--- src/rtl/char_cursor_scheduler.sv ---
// Character FIFO plus cursor scheduler that issues glyphs and clears to the LCD datapath.
// Define CHAR_SCHED_AUTOCLEAR_EN to clear the screen on row overflow instead of wrapping to row 0.
module char_cursor_scheduler #(
    parameter int unsigned NUM_COLS   = 30,
    parameter int unsigned NUM_ROWS   = 20,
    parameter int unsigned FIFO_DEPTH = 8
) (
    input  logic       clock,
    input  logic       globalReset,
    input  logic [6:0] asciiIn,
    input  logic       charValid,
    output logic       charAccept,
    input  logic       seqDone,
    output logic [6:0] charOut,
    output logic       charReady,
    output logic       lcdClear,
    output logic [4:0] rowOffset,
    output logic [5:0] colOffset,
    output logic       busy,
    output logic [3:0] fifoCount
);

    localparam int unsigned PTR_W = (FIFO_DEPTH > 1) ? $clog2(FIFO_DEPTH) : 1;

    typedef enum logic [2:0] {
        S_IDLE,
        S_DECODE,
        S_ISSUE,
        S_WAIT,
        S_CLEAR,
        S_CLRWAIT
    } state_t;

    state_t           state_q;
    logic [6:0]       mem_q [FIFO_DEPTH];
    logic [PTR_W-1:0] wr_ptr_q, rd_ptr_q;
    logic [3:0]       count_q, count_d;
    logic [6:0]       char_q;
    logic [6:0]       charOut_q;
    logic             charReady_q, lcdClear_q;
    logic [4:0]       row_q;
    logic [5:0]       col_q;
    logic             push, pop, last_col, last_row;

    // No pop bypass: a full FIFO refuses even while the FSM pops.
    assign charAccept = (count_q != 4'(FIFO_DEPTH));
    assign push       = charValid && charAccept;
    assign pop        = (state_q == S_IDLE) && (count_q != '0);
    assign last_col   = (col_q == 6'(NUM_COLS - 1));
    assign last_row   = (row_q == 5'(NUM_ROWS - 1));

    always_comb begin
        count_d = count_q + 4'(push) - 4'(pop);
    end

    always_ff @(posedge clock) begin
        if (globalReset) begin
            wr_ptr_q <= '0;
            rd_ptr_q <= '0;
            count_q  <= '0;
        end else begin
            if (push) begin
                mem_q[wr_ptr_q] <= asciiIn;
                wr_ptr_q        <= wr_ptr_q + 1'b1;
            end
            if (pop) begin
                rd_ptr_q <= rd_ptr_q + 1'b1;
            end
            count_q <= count_d;
        end
    end

    always_ff @(posedge clock) begin
        if (globalReset) begin
            state_q     <= S_IDLE;
            char_q      <= '0;
            charOut_q   <= '0;
            charReady_q <= 1'b0;
            lcdClear_q  <= 1'b0;
            row_q       <= '0;
            col_q       <= '0;
        end else begin
            charReady_q <= 1'b0;
            lcdClear_q  <= 1'b0;
            unique case (state_q)
                S_IDLE: begin
                    if (count_q != '0) begin
                        char_q  <= mem_q[rd_ptr_q];
                        state_q <= S_DECODE;
                    end
                end
                S_DECODE: begin
                    state_q <= S_IDLE;
                    if (char_q == 7'h0A || char_q == 7'h0D) begin
                        col_q <= '0;
                        if (last_row) begin
`ifdef CHAR_SCHED_AUTOCLEAR_EN
                            state_q    <= S_CLEAR;
                            lcdClear_q <= 1'b1;
`else
                            row_q <= '0;
`endif
                        end else begin
                            row_q <= row_q + 1'b1;
                        end
                    end else if (char_q == 7'h08) begin
                        if (col_q != '0) begin
                            col_q <= col_q - 1'b1;
                        end else if (row_q != '0) begin
                            col_q <= 6'(NUM_COLS - 1);
                            row_q <= row_q - 1'b1;
                        end
                    end else if (char_q == 7'h0C) begin
                        state_q    <= S_CLEAR;
                        lcdClear_q <= 1'b1;
                    end else if (char_q >= 7'h20 && char_q <= 7'h7E) begin
                        state_q     <= S_ISSUE;
                        charOut_q   <= char_q;
                        charReady_q <= 1'b1;
                    end
                end
                S_ISSUE: begin
                    state_q <= S_WAIT;
                end
                S_WAIT: begin
                    if (seqDone) begin
                        state_q <= S_IDLE;
                        if (last_col) begin
                            col_q <= '0;
                            if (last_row) begin
`ifdef CHAR_SCHED_AUTOCLEAR_EN
                                state_q    <= S_CLEAR;
                                lcdClear_q <= 1'b1;
`else
                                row_q <= '0;
`endif
                            end else begin
                                row_q <= row_q + 1'b1;
                            end
                        end else begin
                            col_q <= col_q + 1'b1;
                        end
                    end
                end
                S_CLEAR: begin
                    state_q <= S_CLRWAIT;
                end
                S_CLRWAIT: begin
                    if (seqDone) begin
                        state_q <= S_IDLE;
                        row_q   <= '0;
                        col_q   <= '0;
                    end
                end
                default: state_q <= S_IDLE;
            endcase
        end
    end

    assign charOut   = charOut_q;
    assign charReady = charReady_q;
    assign lcdClear  = lcdClear_q;
    assign rowOffset = row_q;
    assign colOffset = col_q;
    assign fifoCount = count_q;
    assign busy      = (state_q != S_IDLE) || (count_q != '0);

endmodule
--- config.mk ---
export PLATFORM = asap7
export DESIGN_NAME = char_cursor_scheduler
export DESIGN_NICKNAME = d
export VERILOG_FILES = /design/src/rtl/char_cursor_scheduler.sv
export SDC_FILE = /design/constraint.sdc
export NUM_CORES = 1
export LEC_CHECK = 0
export BUFFER_PORTS_ARGS = -buffer_cell BUFx2_ASAP7_75t_R
export CAP_MARGIN = 20
export CORE_AREA = 1 1 12.2 12.4
export CORNER = BC
export DETAILED_ROUTE_END_ITERATION = 8
export DIE_AREA = 0 0 13.2 13.4
export GPL_ROUTABILITY_DRIVEN = 0
export PLACE_DENSITY = 0.76
export SLEW_MARGIN = 10
export SYNTH_ARGS = -nofsm -noshare
export SYNTH_HDL_FRONTEND = slang
export SYNTH_SLANG_ARGS = --single-unit
--- constraint.sdc ---
# times in ps, capacitances in fF
create_clock -name clock -period 780 [get_ports clock]
set_clock_uncertainty 10 [all_clocks]
set_input_delay 195 -clock clock [delete_from_list [all_inputs] [get_ports clock]]
set_output_delay 195 -clock clock [all_outputs]
set_load 2 [all_outputs]
; Yosys cells after proc, flatten, opt, wreduce, memory -nomap -nowiden
; Memory sizes are Yosys's and may differ from the RTL's. A register that Yosys moved wholly into a read port is not among the register bits.
; Cells that the tools add are included.
[word_totals]
ff_bits = 33
ram_bits = 56
input_bits = 11
wordCells = 93
n_memories = 1
[memory_table]
columns = memory, depth, width, read_ports, rd_clocked_by_memory_dff, wr, line_no
row1 = mem_q, 8, 7, 1, 1, 1, 35  ; logic [6:0] mem_q [FIFO_DEPTH];
[classes]
n_addsub = 8
n_lt_le_gt_ge = 2
n_eq_ne = 21
muxes = 29
n_bitwise = 4
reduce_logical = 19
[ops]
columns = cell, n
row1 = 2-to-1 mux 6 bit, 7
row2 = 2-to-1 mux 5 bit, 8
row3 = == test 7 x 4 -> 1 bit (second input constant), 4
row4 = one-hot mux 6 bit (3 select lines), 1
row5 = 2-to-1 mux 3 bit, 5
row6 = one-hot mux 3 bit (5 select lines), 1
row7 = one-hot mux 5 bit (3 select lines), 1
row8 = AND reduction 5 bit, 2
row9 = != test 3 bit (second input constant), 3
row10 = != test 4 bit (second input constant), 2
row11 = greater-or-equal comparator 7 x 6 -> 1 bit (second input constant), 1
row12 = less-or-equal comparator 7 bit (second input constant), 1
row13 = AND reduction 7 bit, 1
row14 = adder 3 x 1 -> 3 bit (second input constant), 2
row15 = adder 6 x 1 -> 6 bit (second input constant), 1
row16 = == test 3 x 2 -> 1 bit (second input constant), 2
row17 = == test 3 bit (second input constant), 2
row18 = == test 6 x 5 -> 1 bit (second input constant), 1
row19 = != test 2 bit (second input constant), 3
row20 = nonzero test 3 bit, 2
row21 = nonzero test 6 bit, 1
row22 = subtractor 6 x 1 -> 6 bit (second input constant), 1
row23 = adder 5 x 1 -> 5 bit (second input constant), 1
row24 = == test 5 bit (second input constant), 1
row25 = 17 further kinds, 29

; Longest topological paths before layout
; Gate-level depths: netlist (run 1).
[depth]
ltp_word = 7
depth_mapped = 11

; Worst setup path before layout (run 1)
; No wires, ideal clock.
[synth_timing]
kind = input port to flip-flop
from = in charValid
to = reg count_q[2] (netlist: fifoCount[2])
setup_ps = 15.0
arrival_ps = 331.0
setup_slack_ps = 423.9
stages = 7
cell_sequence = OAI21x1 XNOR2x2 OR2x2 FAx1 XNOR2x2 XNOR2x2 AND2x2
[synth_via]
elab_chain_len = 3
[synth_lines]
columns = item, line_no
row1 = from (decl), 11  ; input logic charValid,
row2 = logical AND 1 bit, 47  ; assign push = charValid && charAccept;
row3 = adder 4 x 1 -> 4 bit, 53  ; count_d = count_q + 4'(push) - 4'(pop);
row4 = subtractor 4 x 1 -> 4 bit, 53
row5 = to (signal assigned), 69  ; count_q <= count_d;
row6 = to (decl), 37  ; logic [3:0] count_q, count_d;
; Every way passes these cells.
; A chain may end at the register's enable or synchronous reset.

; Final worst setup path (run 1)
[layout_timing]
from = reg state_q[2]
to = out busy
[layout_via]
elab_chain_len = 2
[layout_lines]
columns = item, line_no
row1 = from (decl), 34  ; state_t state_q;
row2 = from (signal assigned), 75  ; state_q <= S_IDLE;
row3 = from (signal assigned), 89  ; state_q <= S_DECODE;
row4 = from (signal assigned), 93  ; state_q <= S_IDLE;
row5 = nonzero test 3 bit, 166  ; assign busy = (state_q != S_IDLE) || (count_q != '0);
row6 = logical OR 1 bit, 166
row7 = to (decl), 19  ; output logic busy,
; Every way passes these cells.

==> results of run 1 <==
-- synth_stat cells (5+ instances only) --
master,n,area share (%)
DFFHQNx1,96,38
XNOR2x2,16,3.5
OA211x2,51,8.1
AND3x1,21,2.5
AO21x1,37,4.4
OR3x2,5,0.69
NOR2x1,28,3.3
OAI21x1,5,0.79
NAND2x1,90,11
BUFx2,24,2.4
AND2x2,17,2.0
BUFx6f,9,1.8
OR3x1,24,2.9
INVx1,69,4.1
OA21x2,42,5.8
BUFx3,9,1.1
AO32x1,5,0.79
AND4x1,6,0.83
-- cell families (layout without fill, tap and decap cells) --
group                      Yosys count  count (layout)  synth area share [%]
xor gates and xnor gates            18              18                 3.919
AOI/OAI and AO/OA                  149             149                 21.71
and+or+nand+nor                    211             211                 26.68
DFF                                 96              96                 38.00
buffers and inverters              112             123                 9.402
adders and majority gates            1               1                0.2771
-- metrics by stage --
stage	instances	area, um^2
after floorplan	587	73.66
after global placement	664	74.91
after detailed placement	664	74.91
after CTS	680	77.27
after global routing	680	77.27
final	680	77.27
-- worst max-delay path by stage --
stage                     start           end  slack [ps]  depth (start not counted)
floorplan             charValid  fifoCount[2]         424                          7
global placement    globalReset   mem_q[2][4]         369                          6
detailed placement  globalReset   mem_q[0][5]         361                          6
CTS                  state_q[0]          busy         392                          4
global route         state_q[0]          busy         385                          4
finish               state_q[2]          busy         393                          4
-- per-layer routing --
metal	wire length, um	part of all wire, %	GRT usage, %
M4	73	5.9	1.870
M5	28	2.3	2.858
M2	473	38	17.98
M3	667	54	19.41
M6	0	0	0
M7	0	0	0
-- flip-flops by register name (all words and copies together) (netlist names) --
name and cells:
lcdClear 1, rowOffset 5, mem_q 56, charOut 7, rd_ptr_q 3, char_q 7, wr_ptr_q 3, fifoCount 4
charReady 1, state_q 3, colOffset 6
-- critical path: stages, from the launching register on --
cell and delay [ps]:
DFFHQNx1 61, AND3x1 30, AND3x1 20, INVx1 6, BUFx2 15
-- area by class of cell --
cell class | count | share of cell area [%]
multi-input cells | 379 | 50.13
flip-flops and latches | 96 | 36.23
inverters | 70 | 3.981
repair buffers | 37 | 3.509
well taps | 82 | 3.094
clock buffers | 14 | 2.868
clock inverters | 2 | 0.1887
-- cell usage in the layout, fill, tap and decap left out, types with 2 or more instances in the layout --
cell / Yosys / routed
AND4x1: 6 / 6
NOR2x1: 28 / 28
NAND3x2: 2 / 2
AO21x1: 37 / 37
DFFHQNx1: 96 / 96
XNOR2x2: 16 / 16
BUFx2: 24 / 37
AO221x1: 3 / 3
OA211x2: 51 / 51
AO32x1: 5 / 5
XOR2x2: 2 / 2
OR3x2: 5 / 5
AOI21x1: 2 / 2
BUFx24: 0 / 2
BUFx4: 0 / 9
OA31x2: 2 / 2
OR5x1: 2 / 2
INVx3: 0 / 2
OR4x1: 4 / 4
OR3x1: 24 / 24
NAND2x1: 90 / 90
OR2x2: 4 / 4
AND3x1: 21 / 21
AND2x2: 17 / 17
INVx1: 69 / 69
AND3x4: 3 / 3
OA21x2: 42 / 42
OR2x4: 2 / 2
AND5x1: 2 / 2
OAI21x1: 5 / 5
-- power by group through the flow --
stage | Combinational, mW | Sequential [mW] | Clock, mW
5_1_grt | 0.474 | 0.370 | 0.146
4_1_cts | 0.455 | 0.366 | 0.141
3_3_place_gp | 0.448 | 0.373 | 0
2_1_floorplan | 0.450 | 0.341 | 0
3_5_place_dp | 0.454 | 0.374 | 0
6_report | 0.454 | 0.365 | 0.140
==> impl_metrics.ini, run 1 <==
[power]
pwr-share-clk_pct = 14.6
swShare_pct = 34.45
comb_power_share_pct = 47.4
seqPwrFrac_pct = 38.1
power_mw = 0.9596
p_per_area_nw_per_um2 = 12420
switchingPower_mw = 0.3306
ir_drop_mv = 5.849
power.leakage_nw = 50.99
intPower_mw = 0.6290

[finish]
drive_gt1_share_pct = 33.78
finalNetCount = 605
fill_cells = 667
areaGrowthSynthToFinish_pct = 4.909
multi_input_area_um2 = 38.74
antenna_cells = 0
seq_area_um2 = 27.99
fin_util_pct = 62.75

[global_route]
grt_pass1_vias = 4383
grt_max_degree = 60
grt_remaining_overflow = 0
grt_use_total_pct = 8.706
grt_pass1_wl_um = 2001

[die]
core_area_um2 = 123.1
fp-row-count = 41
top_level_ports = 37
fp.dieH_um = 13.40
die-area_um2 = 176.9
start_util_pct = 59.82
die_w_um = 13.20

[routing]
wl_per_cell_um = 1.826
remaining_drc_errors = 0
first_pass_iters = 4
vias_per_cell = 6.941
drt_iter0_markers = 106
via_count = 4720
finalWirelength_um = 1242
drtAntennaViolNets = 0

[timing]
hold_viol = 0
rsz0062_at_grt = false
worst_slew_pin_slew_ps = 182.4
setup_slack_ps = 392.7
timing.slew.headroom_pct = 43.01
fmax_mhz = 2582
period_needed_ps = 387.3
fin_tns_setup_ps = 0
slew_viol_final = 0
setup_viol = 0
min_period_over_period_pct = 49.66
whs_ps = 35.26

[synth]
synth_cell_types = 34
syn_inst = 587
synth_nets = 599
synth_top_flop_cell = DFFHQNx1
yosysWarningCount = 1
avgSynthCellArea_um2 = 0.1255
syn_area_um2 = 73.66
ys_ff_latch = 96
ys_seq_area_share_pct = 38.00
async_flop_share_pct = 0

[place]
hpwl_um = 885.1
portBuffers = 36
dp_slack_ps = 360.8

[critical_path]
r2r_start = fifoCount[2]
reg2reg_setup_slack_ps = 487
crit_path_end_kind = output pin
worstPathMaxFanout = 9
r2r_end = fifoCount[2]
crit_arrival_ps = 182
crit_required_ps = 575
worstSetupStartpointType = register
ff2ff_path_depth = 9
criticalPathCategory = register to output pin

[cts]
clk_pin_slew_ps = 21
cts_setup_buffers = 0
h-tree-depth = 3
cts.sinks = 96
cts_root_buffer = BUFx4
cts_max_path_buffers = 2
cts_inserted_buffers = 9
cts_tree = built
cts_hold_buf = 0
clk_latency_ps = 49
ctsResizeCount = 0

[job]
drv_cap = 0

[hold_path]
min_from = mem_q[3][6]
holdPathStages = 2
hold_path.class = register to register
min_to = mem_q[3][6]

[run_status]
outcome = finished clean
(Power assumes the default switching activity.)
==> inputs of run 2 (changes only) <==
--- a/config.mk
+++ b/config.mk
@@ -7,12 +7,12 @@
 export LEC_CHECK = 0
 export BUFFER_PORTS_ARGS = -buffer_cell BUFx2_ASAP7_75t_R
 export CAP_MARGIN = 20
-export CORE_AREA = 1 1 12.2 12.4
+export CORE_AREA = 1 1 12.7 12.9
 export CORNER = BC
 export DETAILED_ROUTE_END_ITERATION = 8
-export DIE_AREA = 0 0 13.2 13.4
+export DIE_AREA = 0 0 13.7 13.9
 export GPL_ROUTABILITY_DRIVEN = 0
-export PLACE_DENSITY = 0.76
+export PLACE_DENSITY = 0.73
 export SLEW_MARGIN = 10
 export SYNTH_ARGS = -nofsm -noshare
 export SYNTH_HDL_FRONTEND = slang
==> constraint.sdc (replaced) <==
# times in ps, capacitances in fF
create_clock -name clock -period 340 [get_ports clock]
set_clock_uncertainty 10 [all_clocks]
set_input_delay 85 -clock clock [delete_from_list [all_inputs] [get_ports clock]]
set_output_delay 85 -clock clock [all_outputs]
set_load 2 [all_outputs]
==> run 2 against run 1 <==
Net effect: non-clock buffer count rose by 3; global-route usage fell by 0.71 points; combinational power rose by 130%; count of clock-buffer cells in the layout did not move; wire length fell by 3.0%; clock power rose by 120%.
==> impl_metrics.ini, run 2 (same netlist as run 1, synthesis figures left out) <==
[run_status]
outcome = finished clean

[timing]
period_needed_ps = 283.8
timing.slew.headroom_pct = 58.70
fmax_mhz = 3524
worst_slew_pin_slew_ps = 132.1
setup_viol = 0
hold_viol = 0
slew_viol_final = 0
rsz0062_at_grt = false
fin_tns_setup_ps = 0
min_period_over_period_pct = 83.46
setup_slack_ps = 56.22

[routing]
dr_wl_m4_um = 69
via_count = 4712
drt_iter0_markers = 74
first_pass_iters = 4
finalWirelength_um = 1205
wl_m2_um = 487
wl_m3_um = 621
wl_per_cell_um = 1.754
vias_per_cell = 6.859
remaining_drc_errors = 0
drtAntennaViolNets = 0

[cts]
cts_hold_buf = 0
cts_tree = built
clk_pin_slew_ps = 20
h-tree-depth = 3
ctsResizeCount = 0
cts_max_path_buffers = 2
cts_setup_buffers = 0
clk_latency_ps = 50
cts_inserted_buffers = 9
cts_root_buffer = BUFx4
cts.sinks = 96

[global_route]
grt_pass1_vias = 4451
grt_pass1_wl_um = 2011
grt_use_total_pct = 7.994
grt_max_degree = 60
grt_remaining_overflow = 0

[power]
comb_power_share_pct = 48.2
power_mw = 2.181
pwr-share-clk_pct = 14.0
power.leakage_nw = 51.11
intPower_mw = 1.427
swShare_pct = 34.56
seqPwrFrac_pct = 37.8
switchingPower_mw = 0.7539
p_per_area_nw_per_um2 = 28150
ir_drop_mv = 8.028

[finish]
antenna_cells = 0
finalNetCount = 608
stdcell_count = 687
largest_reg_flops = 56
mostFrequentLayoutCells = 96 x DFFHQNx1, 90 x NAND2x1, 69 x INVx1
areaGrowthSynthToFinish_pct = 5.206
fill_cells = 722
largest_register = mem_q
drive_gt1_share_pct = 34.11
fin_util_pct = 57.22
mostFrequentLayoutCell = DFFHQNx1

[critical_path]
crit_path_end_kind = register
max_stage_delay_ps = 56
ff2ff_path_depth = 9
r2r_end = fifoCount[2]
crit_arrival_ps = 316
cp_slowest_cell = DFFHQNx1
reg2reg_setup_slack_ps = 56
crit_required_ps = 372
crit_chain = AND3x1, NAND2x1, NAND2x1, XNOR2x2, OR2x2, FAx1, XNOR2x2, XNOR2x2, AND2x2
r2r_start = fifoCount[0]
criticalPathCategory = register to register
worstPathMaxFanout = 11
crit_top_cell = XNOR2x2
worstSetupStartpointType = register

[place]
dp_slack_ps = 53.91
dp_cells = 671
portBuffers = 36
hpwl_um = 840.3

[die]
core_area_um2 = 135.4
fp.dieH_um = 13.90
fp-row-count = 43
die-area_um2 = 190.4
start_util_pct = 54.39
top_level_ports = 37
die_w_um = 13.70

[hold_path]
holdPathStages = 2
min_from = globalReset
hold_path.class = input pin to register
min_to = colOffset[0]

[job]
drv_cap = 0
## run 2: power groups by stage
| stage | Combinational (mW) | Clock, mW | Sequential, mW |
|---|---|---|---|
| 4_1_cts | 1.05 | 0.309 | 0.826 |
| 3_5_place_dp | 1.05 | 0 | 0.845 |
| 3_3_place_gp | 1.04 | 0 | 0.842 |
| 2_1_floorplan | 1.03 | 0 | 0.782 |
| 6_report | 1.05 | 0.306 | 0.825 |
| 5_1_grt | 1.10 | 0.320 | 0.837 |
## run 2: area by class of cell
cell class	count	area (um^2)	share of cell area, %
clock buffers	14	2.012	2.596
multi-input cells	379	38.74	49.99
well taps	86	2.508	3.236
repair buffers	40	2.974	3.838
clock inverters	2	0.1895	0.2446
flip-flops and latches	96	27.99	36.12
inverters	70	3.076	3.970
## run 2: worst max path at each step
stage / from / end / slack [ps] / cells past startpoint
2_1_floorplan: fifoCount[0] / fifoCount[2] / 64 / 10
3_3_place_gp: fifoCount[0] / fifoCount[2] / 59 / 9
3_5_place_dp: fifoCount[0] / fifoCount[2] / 54 / 9
4_1_cts: fifoCount[0] / fifoCount[2] / 56 / 9
5_1_grt: fifoCount[0] / fifoCount[2] / 47 / 9
6_report: fifoCount[0] / fifoCount[2] / 56 / 9
## run 2: worst max-delay path: cells and delay by family (launching register included)
family / cells / cell delay, ps
adders and majority gates: 1 / 17
and+or+nand+nor: 5 / 110
DFF: 1 / 56
xor gates and xnor gates: 3 / 83
## run 2: per-stage QoR
stage | hold slack, ps | area [um^2]
detailed placement | 34.81 | 75.29
finish | 33.88 | 77.49
floorplan | 33.90 | 73.66
CTS | 32.57 | 77.49
global placement | 34.96 | 75.29
global route | 32.34 | 77.49
## run 2: per-layer routing
layer	up-vias	part of all wire (%)	global-route usage (%)
M7	-	0	0
M6	0	0	0
M5	0	2.2	2.216
M4	29	5.7	2.257
M3	166	52	17.42
M2	2544	40	16.79
M1	1973	-	-
==> inputs of run 3 (changes only) <==
--- a/config.mk
+++ b/config.mk
@@ -5,12 +5,13 @@
 export SDC_FILE = /design/constraint.sdc
 export NUM_CORES = 1
 export LEC_CHECK = 0
+export ABC_AREA = 1
 export BUFFER_PORTS_ARGS = -buffer_cell BUFx2_ASAP7_75t_R
 export CAP_MARGIN = 20
-export CORE_AREA = 1 1 12.7 12.9
+export CORE_AREA = 1 1 13.1 13.3
 export CORNER = BC
 export DETAILED_ROUTE_END_ITERATION = 8
-export DIE_AREA = 0 0 13.7 13.9
+export DIE_AREA = 0 0 14.1 14.3
 export GPL_ROUTABILITY_DRIVEN = 0
 export PLACE_DENSITY = 0.73
 export SLEW_MARGIN = 10
==> constraint.sdc (replaced) <==
# times in ps, capacitances in fF
create_clock -name clock -period 260 [get_ports clock]
set_clock_uncertainty 10 [all_clocks]
set_input_delay 65 -clock clock [delete_from_list [all_inputs] [get_ports clock]]
set_output_delay 65 -clock clock [all_outputs]
set_load 2 [all_outputs]
==> run 3 against run 2 <==
Net effect: combinational power rose by 45%; final cell count rose by 8.7%; design area rose by 7.3%; core utilization fell by 0.39 points; global-route usage rose by 0.60 points; sequential share of layout area fell by 2.5 points; via count rose by 10%; setup slack got worse by 55 ps; wire length rose by 12%; clock power barely moved; largest cell class unchanged; highest routed layer unchanged.
==> impl_metrics.ini, run 3 <==
[run_status]
outcome = finished clean

[cts]
cts_root_buffer = BUFx4
clk_latency_ps = 49
cts_max_path_buffers = 2
h-tree-depth = 3
cts_hold_buf = 0
cts_tree = built
clk_pin_slew_ps = 22
cts.sinks = 96
cts_inserted_buffers = 9

[synth]
yosysMostFrequentCell = DFFHQNx1
synth_area_leaders = DFFHQNx1 36%, AO21x1 10%, OAI21x1 9.2%
synth_top_cell_area_share_pct = 35.77
synth_comb_area_leader = compound AO/OA/AOI/OAI gates
yosys.area_share.simple_pct = 25.67
ys_seq_area_share_pct = 35.77
synth_nets = 636
ys_ff_latch = 96
syn_area_um2 = 78.27
synthXorXnorAreaFrac_pct = 1.844
avgSynthCellArea_um2 = 0.1254
synth_top_area_cell = DFFHQNx1
synthTopCellsByCount = 96 x DFFHQNx1, 93 x AO21x1, 69 x NOR2x1, 62 x NAND2x1, 62 x OAI21x1
synth_cell_types = 37
async_flop_share_pct = 0
synth_top_flop_cell = DFFHQNx1
synth_fa_ha_area_share_pct = 0.2608
synth_compound_area_share_pct = 28.82
yosysWarningCount = 1
syn_inst = 624

[global_route]
use_m2_pct = 21.38
grt_max_degree = 30
grt_use_total_pct = 8.591
busiest_layer = M2
grt_pass1_wl_um = 2286
use_m4_pct = 2.097
grt_remaining_overflow = 0
grt_pass1_vias = 4874
use_m3_pct = 16.46

[die]
fp-row-count = 45
start_util_pct = 53.49
die_w_um = 14.10
fp.dieH_um = 14.30
die-area_um2 = 201.6
top_level_ports = 37
core_area_um2 = 146.3

[routing]
drt_iter0_markers = 83
finalWirelength_um = 1354
remaining_drc_errors = 0
drtAntennaViolNets = 0
wl_per_cell_um = 1.813
via_count = 5183
vias_per_cell = 6.938
first_pass_iters = 6

[timing]
setup_slack_ps = 1.622
hold_viol = 0
worst_slew_pin_slew_ps = 96.10
rsz0062_at_grt = true
fmax_mhz = 3870
setup_viol = 0
timing.slew.headroom_pct = 69.97
slew_viol_final = 0
whs_ps = 21.27
period_needed_ps = 258.4
min_period_over_period_pct = 99.38

[critical_path]
cp-startpoint = state_q[0]
crit_path_end_kind = output pin
worstPathMaxFanout = 3
crit_required_ps = 185
criticalPathCategory = register to output pin
path_depth = 4
ff2ff_path_depth = 8
cp_slowest_cell = DFFHQNx1
crit_arrival_ps = 183
max_stage_delay_ps = 49
r2r_start = fifoCount[0]
worst-path-buf-inv = 2
crit_family = simple AND/OR/NAND/NOR gates
crit_chain = INVx4, OR3x2, OR5x1, BUFx3
worstSetupStartpointType = register

[job]
drv_cap = 0

[finish]
antenna_cells = 0
drive_gt1_share_pct = 24.96
largest_reg_flops = 56
mostFrequentLayoutCells = 96 x DFFHQNx1, 93 x AO21x1, 69 x NOR2x1
areaGrowthSynthToFinish_pct = 6.241
mostFrequentLayoutCell = DFFHQNx1
largest_register = mem_q
stdcell_count = 747
finalNetCount = 666
fill_cells = 800

[place]
dp_cells = 729
hpwl_um = 977.3
portBuffers = 36
dp_slack_ps = 21.44

[power]
ir_drop_mv = 6.428
power.leakage_nw = 51.77
p_per_area_nw_per_um2 = 33260

[hold_path]
min_from = asciiIn[2]
hold_path.class = input pin to register
holdPathStages = 2
run 3: path summary, 6_finish.rpt:
kind	to	slack [ps]
max	busy	2
min	mem_q[0][2]	21
max reg2reg	mem_q[3][2]	16
min reg2reg	mem_q[1][1]	33
run 3: repair_timing:
item / in CTS / in global routing
setup buffers: 4 / 0
setup endpoints to repair: 1 / 1
resized for setup: 2 / 0
pin swaps: 2 / 0
run 3: layout make-up:
| type | count | area, um^2 | share of cell area (%) |
|---|---|---|---|
| Clock buffer | 10 | 1.035 | 1.245 |
| Clock inverter | 4 | 0.3791 | 0.4559 |
| Inverter | 66 | 3.062 | 3.682 |
| Multi-Input combinational cell | 433 | 44.31 | 53.29 |
| Sequential cell | 96 | 27.99 | 33.67 |
| Tap cell | 90 | 2.624 | 3.156 |
| Timing Repair Buffer | 48 | 3.747 | 4.506 |
run 3: cell families (layout without fill, tap and decap cells):
logic type | Yosys count | in the layout
AOI/OAI and AO/OA | 221 | 221
and+or+nand+nor | 202 | 202
DFF | 96 | 96
buffers and inverters | 95 | 128
xor gates and xnor gates | 9 | 9
adders and majority gates | 1 | 1
run 3: metrics by stage:
step,util (%),setup TNS [ps],power [mW],cell area [um^2]
final,56.83,0,2.765,83.15
after global routing,56.83,-5.675,2.868,83.15
after CTS,56.83,0,2.774,83.15
after detailed placement,55.61,0,2.472,81.36
after global placement,55.61,0,2.455,81.36
after floorplan,-,0,2.322,78.27
run 3: metal layers:
layer	part of all wire, %	wire [um]	up-vias
M3	48	646	225
M7	0	0	-
M6	0	0	0
M5	1.6	22	0
M1	-	-	2094
M4	8.3	113	36
M2	42	571	2828
run 3: report_power, final:
group	internal (mW)	switching, mW	total [mW]	leakage, nW
combinational	0.690	0.834	1.52	36.4
sequential	0.799	0.141	0.939	14.3
clock	0.104	0.198	0.303	1.07
total	1.59	1.17	2.77	51.8
run 3: worst register-to-register path: stages, from the launching register on:
cell and delay [ps]:
DFFHQNx1 51, AND3x2 29, NAND2x2 10, NAND2x2 16, NOR2x2 15, AND2x4 30, NAND2x1 51, NAND2x1 14
OAI21x1 8
